$ cat src/rtl/wb_write_arbiter.sv
// wb_write_arbiter
//   Shares the register-file write port between the writeback stage (priority)
//   and a long-latency unit whose results queue in a small FIFO. Queued results
//   drain in idle WB slots; if WB keeps the FIFO blocked for MAX_WAIT cycles, a
//   forced drain stalls WB for up to DRAIN_MAX pops.
//
//   state   | meaning
//   S_NORM  | WB has priority, FIFO drains only in idle WB slots
//   S_DRAIN | WB stalled, FIFO head written every cycle
//
// Ports
//   clk, rst             clock, async active-low reset
//   i_wb_*               WB write request (held upstream while o_wb_stall)
//   o_wb_stall           forced-drain stall to the WB stage
//   i_lu_*, o_lu_ready   LLU result push interface
//   o_rf_*               registered register-file write port
//   o_pend_mask          registers with a result still queued or in flight
//   o_fifo_cnt           FIFO occupancy
module wb_write_arbiter #(
  parameter int DEPTH     = 2,
  parameter int MAX_WAIT  = 4,
  parameter int DRAIN_MAX = 2
) (
  input  logic                    clk,
  input  logic                    rst,
  input  logic                    i_wb_we,
  input  logic [4:0]              i_wb_rdst,
  input  logic [31:0]             i_wb_data,
  output logic                    o_wb_stall,
  input  logic                    i_lu_valid,
  input  logic [4:0]              i_lu_rdst,
  input  logic [31:0]             i_lu_data,
  output logic                    o_lu_ready,
  output logic                    o_rf_we,
  output logic [4:0]              o_rf_addr,
  output logic [31:0]             o_rf_data,
  output logic [31:0]             o_pend_mask,
  output logic [$clog2(DEPTH):0]  o_fifo_cnt
);

  localparam int PW = $clog2(DEPTH);
  localparam int CW = PW + 1;
  localparam int WW = (MAX_WAIT > 1) ? $clog2(MAX_WAIT) : 1;
  localparam int DW = (DRAIN_MAX > 1) ? $clog2(DRAIN_MAX) : 1;

  typedef enum logic {S_NORM, S_DRAIN} state_t;

  state_t            r_state;
  logic [WW-1:0]     r_wait;
  logic [DW-1:0]     r_drain;
  logic              r_rf_we;
  logic [4:0]        r_rf_addr;
  logic [31:0]       r_rf_data;
  logic [31:0]       r_pend;

  logic [4:0]        r_rdst [DEPTH];
  logic [31:0]       r_data [DEPTH];
  logic [DEPTH-1:0]  r_vld;
  logic [PW-1:0]     r_wptr;
  logic [PW-1:0]     r_rptr;
  logic [CW-1:0]     r_cnt;

  logic              w_push;
  logic              w_pop;
  logic              w_nonempty;
  logic [CW-1:0]     w_cnt_nxt;
  logic [31:0]       w_cur_mask;
  logic [31:0]       w_push_mask;

  assign w_nonempty = (r_cnt != '0);
  assign o_lu_ready = rst & (r_cnt != CW'(DEPTH));
  assign w_push     = i_lu_valid & o_lu_ready;
  // Pops only ever see entries that were present at the start of the cycle.
  assign w_pop      = w_nonempty & ((r_state == S_DRAIN) | ~i_wb_we);
  assign w_cnt_nxt  = r_cnt + CW'(w_push) - CW'(w_pop);

  always_comb begin
    w_cur_mask = '0;
    for (int i = 0; i < DEPTH; i++) begin
      if (r_vld[i]) w_cur_mask[r_rdst[i]] = 1'b1;
    end
  end

  assign w_push_mask = w_push ? (32'd1 << i_lu_rdst) : 32'd0;

  always_ff @(posedge clk or negedge rst) begin
    if (!rst) begin
      r_wptr <= '0;
      r_rptr <= '0;
      r_cnt  <= '0;
      r_vld  <= '0;
      for (int i = 0; i < DEPTH; i++) begin
        r_rdst[i] <= '0;
        r_data[i] <= '0;
      end
    end else begin
      if (w_push) begin
        r_rdst[r_wptr] <= i_lu_rdst;
        r_data[r_wptr] <= i_lu_data;
        r_vld[r_wptr]  <= 1'b1;
        r_wptr         <= r_wptr + 1'b1;
      end
      if (w_pop) begin
        r_vld[r_rptr] <= 1'b0;
        r_rptr        <= r_rptr + 1'b1;
      end
      r_cnt <= w_cnt_nxt;
    end
  end

  // A popped entry stays in the mask one extra cycle so the bit covers the
  // registered write until the register file actually holds the value.
  always_ff @(posedge clk or negedge rst) begin
    if (!rst) r_pend <= '0;
    else      r_pend <= w_cur_mask | w_push_mask;
  end

  always_ff @(posedge clk or negedge rst) begin
    if (!rst) begin
      r_state   <= S_NORM;
      r_wait    <= '0;
      r_drain   <= '0;
      r_rf_we   <= 1'b0;
      r_rf_addr <= '0;
      r_rf_data <= '0;
    end else begin
      r_rf_we <= 1'b0;
      case (r_state)
        S_NORM: begin
          if (i_wb_we) begin
            r_rf_we   <= 1'b1;
            r_rf_addr <= i_wb_rdst;
            r_rf_data <= i_wb_data;
            if (w_nonempty) begin
              if (r_wait == WW'(MAX_WAIT - 1)) begin
                r_state <= S_DRAIN;
                r_wait  <= '0;
              end else begin
                r_wait <= r_wait + 1'b1;
              end
            end else begin
              r_wait <= '0;
            end
          end else begin
            r_wait <= '0;
            if (w_nonempty) begin
              r_rf_we   <= 1'b1;
              r_rf_addr <= r_rdst[r_rptr];
              r_rf_data <= r_data[r_rptr];
            end
          end
        end
        S_DRAIN: begin
          if (w_nonempty) begin
            r_rf_we   <= 1'b1;
            r_rf_addr <= r_rdst[r_rptr];
            r_rf_data <= r_data[r_rptr];
          end
          if (!w_nonempty || (w_cnt_nxt == '0) || (r_drain == DW'(DRAIN_MAX - 1))) begin
            r_state <= S_NORM;
            r_drain <= '0;
          end else begin
            r_drain <= r_drain + 1'b1;
          end
        end
        default: r_state <= S_NORM;
      endcase
    end
  end

  assign o_wb_stall  = (r_state == S_DRAIN);
  assign o_rf_we     = r_rf_we;
  assign o_rf_addr   = r_rf_addr;
  assign o_rf_data   = r_rf_data;
  assign o_pend_mask = r_pend;
  assign o_fifo_cnt  = r_cnt;

endmodule
$ cat config.mk
export PLATFORM = ihp-sg13g2
export DESIGN_NAME = wb_write_arbiter
export DESIGN_NICKNAME = d
export VERILOG_FILES = /design/src/rtl/wb_write_arbiter.sv
export SDC_FILE = /design/constraint.sdc
export NUM_CORES = 1
export LEC_CHECK = 0
export BUFFER_PORTS_ARGS = -buffer_cell sg13g2_buf_4
export CAP_MARGIN = 20
export CORE_MARGIN = 35
export CORE_UTILIZATION = 36
export CTS_BUF_LIST = sg13g2_buf_4
export CTS_CLUSTER_SIZE = 5
export DETAILED_ROUTE_END_ITERATION = 6
export PLACE_DENSITY = 0.56
export SLEW_MARGIN = 20
export SYNTH_ARGS = -nofsm -noshare
export SYNTH_HDL_FRONTEND = slang
export SYNTH_SLANG_ARGS = --single-unit
$ cat constraint.sdc
create_clock -name clk -period 1.2 [get_ports clk]
set_input_delay 0.18 -clock clk [delete_from_list [all_inputs] [get_ports clk]]
set_output_delay 0.18 -clock clk [all_outputs]
set_load 0.02 [all_outputs]
==> results of run 1 <==
==> layout make-up <==
class	count	area share [%]
Clock inverter	6	0.190
Sequential cell	154	43.8
Timing Repair Buffer	318	25.0
Multi-Input combinational cell	414	26.8
Clock buffer	49	4.13
Inverter	4	0.126
==> registers in the layout, indices dropped and copies added (netlist names) <==
register and flops:
r_rdst 10, o_wb_stall 1, r_wait 2, o_rf_we 1, r_wptr 1, o_rf_addr 5
r_rptr 1, o_pend_mask 32, r_vld 2, r_data 64, r_drain 1, o_rf_data 32
o_fifo_cnt 2
==> worst register-to-register path, stage by stage (launching register included) <==
cell      delay [ps]
dfrbpq_1         200
nor2b_2          110
buf_8             80
nor3_2           110
buf_4            160
buf_1            150
mux2_1           180
==> logic make-up after synthesis <==
logic type	synth area share, %
AOI/OAI and AO/OA	17.6
xor gates and xnor gates	0.227
buffers and inverters	4.79
DFF	59.1
muxes	10.5
and+or+nand+nor	7.75
==> layout by cell type (no fill, tap or decap) <==
cell / n
buf_4: 207
dfrbpq_1: 154
o21ai_1: 111
dlygate4sd3_1: 75
mux2_1: 74
buf_1: 61
nand2b_1: 47
a21oi_1: 44
a21o_1: 38
a22oi_1: 33
nor2_1: 19
buf_2: 15
nand2_1: 12
inv_1: 10
nor2b_1: 9
buf_8: 9
nor3_1: 6
nand3_1: 6
and2_1: 3
nand2_2: 2
or2_1: 2
nor3_2: 2
nor2b_2: 1
nor2_2: 1
nand4_1: 1
and3_1: 1
xor2_1: 1
xnor2_1: 1
==> synthesized netlist by cell type <==
library cell	count	area, µm²
dfrbpq_1	154	7540
o21ai_1	111	1010
mux2_1	74	1340
nand2b_1	47	426
a21oi_1	44	399
a21o_1	38	483
buf_1	34	247
a22oi_1	33	358
nor2_1	19	138
buf_2	13	118
nand2_1	12	87.1
nor2b_1	9	81.6
buf_4	6	87.1
nand3_1	6	54.4
nor3_1	6	54.4
inv_1	4	21.8
and2_1	3	27.2
buf_16	2	90.7
buf_8	2	47.2
nand2_2	2	21.8
nor3_2	2	32.7
or2_1	2	18.1
and3_1	1	12.7
nand4_1	1	10.9
nor2_2	1	10.9
nor2b_2	1	12.7
xnor2_1	1	14.5
xor2_1	1	14.5
==> routing by layer <==
| layer | GRT usage [%] | share of wire, % | vias to the layer above |
|---|---|---|---|
| Metal5 | 0 | 0.076 | - |
| Metal4 | 0.0778 | 1.5 | 4 |
| Metal3 | 9.94 | 45 | 100 |
| Metal2 | 15.4 | 54 | 2738 |
| Metal1 | - | - | 2987 |
==> stage by stage <==
step,hold WS [ps],instances
2_1_floorplan,269,629
3_3_place_gp,281,813
3_5_place_dp,283,813
4_1_cts,0.930,943
5_1_grt,48.4,945
6_report,63.0,945
==> power by group through the flow <==
stage / logic, mW / clock network [mW] / registers, mW
floorplan: 2.80 / 0 / 10.3
global placement: 4.66 / 0 / 10.2
detailed placement: 4.71 / 0 / 10.3
CTS: 4.90 / 2.84 / 10.2
global route: 5.30 / 3.07 / 10.3
finish: 4.86 / 2.80 / 10.2
==> repair_timing <==
item	CTS	global route
setup buffers	1	1
setup endpoints to repair	1	3
pin swaps	0	1
endpoints found under the hold margin	110	2
hold buffers	74	1
gates cloned	0	0
==> worst min-delay path by stage <==
stage | from | to | slack (ps) | depth (start not counted)
3_3_place_gp | r_drain | r_drain | 280 | 2
4_1_cts | i_lu_rdst[2] | r_rdst[2] | 0.9 | 2
6_report | i_lu_valid | r_wptr | 60 | 4
2_1_floorplan | r_drain | r_drain | 270 | 2
5_1_grt | i_lu_valid | r_wptr | 50 | 4
3_5_place_dp | r_drain | r_drain | 280 | 2
==> summary.md, run 1 <==
| Metric | Value |
|---|---|
| Outcome | finished with violations |
| Violated checks | max-fanout violations |
| CTS tree | built |
| Number of global-route vias before repair | 6325 |
| Register area | 7540 µm² |
| Number of I/O pins | 152 |
| Die W | 258 µm |
| Register bit total from synthesis | 154 |
| CTS HTree Levels | 5 |
| CTS resizes | 0 |
| WP depth | 6 |
| Max-Cap Viols | 0 |
| Final setup vio count | 0 |
| Min cycle time layout | 1110 ps |
| CP delay by family, top | buffers and inverters |
| Setup WS post-layout | 86.8 ps |
| Final wirelength | 31.6 mm |
| RSZ-0062 raised after global routing | no |
| FF-to-FF setup slack | 90 ps |
| Pint | 13.5 mW |
| Fmax | 0.898 GHz |
| Clock buffer depth | 3 |
| Final layout net count | 1019 |
| Total CTS buffers | 49 |
| Row cnt | 49 |
| Multi-input combinational cell area | 4610 µm² |
| Metal3 WL | 14.1 mm |
| CTS sink cnt | 154 |
| Min-Delay Path Class | in -> reg |
| # DRC | 0 |
| Yosys warns | 1 |
| Max-fanout violation count | 1 |
| Worst clock skew | 15.0 ps |
| Clk root buf | buf_4 |
| Core Region | 34900 µm² |
| Pwr dens | 1040 nW/µm² |
| Largest net degree at the start of global routing | 17 |
| Tapcells | 0 |
| Post-detail-place hpwl | 24.8 mm |
| Period utilization | 92.8% |
| Mapped Area | 12800 µm² |
| Dpl ws | 9.18 ps |
| Sequential share of power | 57.1% |
| Die height | 258 µm |
| Crit path capture type | flip-flop |
| Slew HR | 86.8% |
| Worst EP arrival | 1390 ps |
| Worst path cell trace | nor2b_2, buf_8, nor3_2, buf_4, buf_1, mux2_1 |
| Final hold vios | 0 |
| Initial Utilization | 36.6% |
| Post-route ant nets | 0 |
| Sequential area share after synthesis | 59.1% |
| Metal2 wire length | 17.0 mm |
| Cells after Synth | 629 |
| First-pass GRT wire length | 46.8 mm |
| Gpl congestion | 0.551 |
| Syn nets | 707 |
| Clk slew on worst S/H paths | 40 ps |
| First DRT Iteration DRCs | 274 |
| Wire length per cell | 33.4 µm |
| Final core area utilization | 49.4% |
| Reg2reg path depth | 6 |
| Syn Area/Cell | 20.3 µm² |
| CP required | 1480 ps |
| Area growth from synthesis to layout | 35.0% |
| Initial antenna violation count | 0 |
| Global route overflow | 0 |
| Gate power share | 27.3% |
| Dpl cell area | 15200 µm² |
| CP peak stage delay | 200 ps |
| Final Power | 17.8 mW |
| CP Class | reg -> reg |
| CP Launch Type | flip-flop |
| LEAKAGE | 1250 nW |
| Max Slew Vio Count | 0 |
| Clock power share | 15.7% |
| Die area | 66700 µm² |
| Sw frac | 24.4% |
| Setup tns final | 0 ps |
| Crit path max fanout | 7 |
| Distinct cell type count after synthesis | 28 |
| Fin area | 17200 µm² |
| Port buffer count | 151 |
| Via count | 5829 |
| Drt first pass iters | 4 |
| Slew of the pin with the lowest slew margin | 332 ps |
| VDD IR max | 0.0120 V |
| Global Route Usage Sum | 6.22% |
| Ant diodes | 0 |
| WP buf/inv | 3 |
| Fill cell count | 1923 |
| Clk Latency, worst-skew pair | 410 ps |
| Crit path to | r_data[35] |
| RR Startpoint | o_fifo_cnt[1] |
| Wire length on Metal4 | 480 µm |
| CP max-delay cell | dfrbpq_1 |
| Crit path from | o_fifo_cnt[1] |
| Layout cell share with drive strength beyond 1 | 25.1% |
| P_sw | 4.35 mW |
| R2R Path End | r_data[35] |
| Number of vias per cell | 6.17 |
Note: power is estimated with default switching activity, not from simulation.
==> inputs of run 2 (changes only) <==
--- a/config.mk
+++ b/config.mk
@@ -9,7 +9,6 @@
 export CAP_MARGIN = 20
 export CORE_MARGIN = 35
 export CORE_UTILIZATION = 36
-export CTS_BUF_LIST = sg13g2_buf_4
 export CTS_CLUSTER_SIZE = 5
 export DETAILED_ROUTE_END_ITERATION = 6
 export PLACE_DENSITY = 0.56
==> summary.md, run 2 (same netlist as run 1, synthesis figures left out) <==
| Metric | Value |
|---|---|
| Ant diodes | 0 (unchanged) |
| CP Class | reg -> out (was reg -> reg) |
| Final layout net count | 1018 (was 1019) |
| Row cnt | 49 (unchanged) |
| R2R Path End | o_rf_data[8] (was r_data[35]) |
| Post-detail-place hpwl | 24.8 mm (unchanged) |
| Min-Delay Path Class | in -> reg (unchanged) |
| Final hold vios | 0 (unchanged) |
| Worst hold endpoint | r_wait[1] (was r_wptr) |
| Pwr dens | 1150 nW/µm² (was 1040 nW/µm²) |
| Fmax | 0.907 GHz (was 0.898 GHz) |
| Final wirelength | 31.5 mm (was 31.6 mm) |
| WP depth | 3 (was 6) |
| Post-route ant nets | 0 (unchanged) |
| VDD IR max | 0.0203 V (was 0.0120 V) |
| Clk slew on worst S/H paths | 30 ps (was 40 ps) |
| Clk root buf | buf_8 (was buf_4) |
| Port buffer count | 151 (unchanged) |
| Wire length on Metal4 | 692 µm (was 480 µm) |
| Crit path top cell by count | nor2b_2 |
| Slew HR | 86.6% (was 86.8%) |
| HP Start | i_wb_we (was i_lu_valid) |
| Worst EP arrival | 920 ps (was 1390 ps) |
| Tapcells | 0 (unchanged) |
| CP peak stage delay | 210 ps (was 200 ps) |
| Dpl cell area | 15200 µm² (unchanged) |
| Final setup vio count | 0 (unchanged) |
| # DRC | 0 (unchanged) |
| Clock buffer depth | 3 (unchanged) |
| Drt first pass iters | 4 (unchanged) |
| RSZ-0062 raised after global routing | no (unchanged) |
| Violated checks | max-fanout violations (unchanged) |
| Crit path max fanout | 5 (was 7) |
| Setup tns final | 0 ps (unchanged) |
| CTS sink cnt | 154 (unchanged) |
| Core Region | 34900 µm² (unchanged) |
| RR Startpoint | o_fifo_cnt[0] (was o_fifo_cnt[1]) |
| CP max-delay cell | dfrbpq_1 (unchanged) |
| Layout cell share with drive strength beyond 1 | 25.1% (about the same) |
| Slew of the pin with the lowest slew margin | 336 ps (was 332 ps) |
| Via count | 5823 (was 5829) |
| Initial antenna violation count | 0 (unchanged) |
| Area growth from synthesis to layout | 40.9% (was 35.0%) |
| Gpl congestion | 0.551 (unchanged) |
| Number of vias per cell | 6.17 (about the same) |
| Number of I/O pins | 152 (unchanged) |
| CTS HTree Levels | 5 (unchanged) |
| Die area | 66700 µm² (unchanged) |
| Die W | 258 µm (unchanged) |
| CTS tree | built (unchanged) |
| Most common cell after layout, fill and taps aside | buf_4 (unchanged) |
| Fin area | 18000 µm² (was 17200 µm²) |
| Number of global-route vias before repair | 6311 (was 6325) |
| CP delay by family, top | simple AND/OR/NAND/NOR gates (was buffers and inverters) |
| Most frequent cells in the layout | 158 x buf_4, 154 x dfrbpq_1, 111 x o21ai_1 (was 207 x buf_4, 154 x dfrbpq_1, 111 x o21ai_1) |
| Max-Cap Viols | 0 (unchanged) |
| First DRT Iteration DRCs | 273 (was 274) |
| Max Slew Vio Count | 0 (unchanged) |
| Max-fanout violation count | 1 (unchanged) |
| Fill cell count | 1861 (was 1923) |
| Wire length per cell | 33.4 µm (about the same) |
| Metal2 wire length | 16.8 mm (was 17.0 mm) |
| Fin Hold WS | 28.0 ps (was 63.0 ps) |
| First-pass GRT wire length | 46.6 mm (was 46.8 mm) |
| LEAKAGE | 1230 nW (was 1250 nW) |
| Largest Register | r_data (unchanged) |
| Metal3 WL | 14.0 mm (was 14.1 mm) |
| Clk Latency, worst-skew pair | 370 ps (was 410 ps) |
| Global Route Usage Sum | 6.19% (was 6.22%) |
| Final Power | 20.7 mW (was 17.8 mW) |
| Worst path cell trace | nor2b_2, nor2b_2, buf_4 (was nor2b_2, buf_8, nor3_2, buf_4, buf_1, mux2_1) |
| CP required | 1020 ps (was 1480 ps) |
| Largest net degree at the start of global routing | 17 (unchanged) |
| WP buf/inv | 1 (was 3) |
| Post-placement cell count | 813 (unchanged) |
| Min cycle time layout | 1100 ps (was 1110 ps) |
| Largest register FFs | 64 (unchanged) |
| Crit path capture type | output pin (was flip-flop) |
| CP Launch Type | flip-flop (unchanged) |
| Global route overflow | 0 (unchanged) |
| Hold Path Depth | 3 (was 4) |
| Period utilization | 91.8% (was 92.8%) |
| Die height | 258 µm (unchanged) |
| Initial Utilization | 36.6% (unchanged) |
| Total CTS buffers | 49 (unchanged) |
| Reg2reg path depth | 6 (unchanged) |
| FF-to-FF setup slack | 110 ps (was 90 ps) |
| Outcome | finished with violations (unchanged) |
| Worst clock skew | 7.06 ps (was 15.0 ps) |
| Finished Layout Cells | 944 (was 945) |
## run 2: area by class of cell
class | instances | area (µm²) | share of cell area, %
multi-input cells | 414 | 4610 | 25.6
inverters | 4 | 21.8 | 0.121
repair buffers | 317 | 4270 | 23.7
flip-flops and latches | 154 | 7540 | 42.0
clock buffers | 49 | 1500 | 8.36
clock inverters | 6 | 32.7 | 0.182
## run 2: per-stage QoR
step | worst slack (ps) | utilization (%)
after global placement | 65.7 | 43.7
after CTS | 2.57 | 51.2
after detailed placement | 9.18 | 43.7
after global routing | 8.24 | 51.6
final | 97.9 | 51.6
after floorplan | 112 | -
## run 2: metal layers
metal / part of all wire [%] / track usage [%] / up-vias
Metal5: 0 / 0 / -
Metal4: 2.2 / 0.0778 / 0
Metal3: 44 / 9.95 / 114
Metal2: 53 / 15.3 / 2719
Metal1: - / - / 2990
## run 2: what timing repair did
item / CTS / global route
resized for setup: 0 / 1
hold buffers: 66 / 7
setup endpoints to repair: 0 / 1
setup buffers: 0 / 3
endpoints found under the hold margin: 84 / 11
## run 2: how the worst max path moves through the flow
stage | start | endpoint | slack (ps)
2_1_floorplan | o_fifo_cnt[1] | r_data[12] | 110
3_3_place_gp | rst | o_pend_mask[31] | 70
3_5_place_dp | rst | o_pend_mask[28] | 9
4_1_cts | o_fifo_cnt[1] | o_lu_ready | 3
5_1_grt | o_fifo_cnt[1] | o_pend_mask[28] | 8
6_report | o_fifo_cnt[1] | o_lu_ready | 100
## run 2: worst min-delay path: cells and delay by family
family	cells	cell delay [ps]
AO/OA/AOI/OAI	1	70
buffers and inverters	1	60
AND/OR/NAND/NOR	1	50
## run 2: power breakdown
group	switching, mW	total [mW]	internal [mW]
Clock	1.72	5.69	3.96
Sequential	0.730	10.2	9.48
Combinational	2.32	4.85	2.53
Total	4.77	20.7	16.0
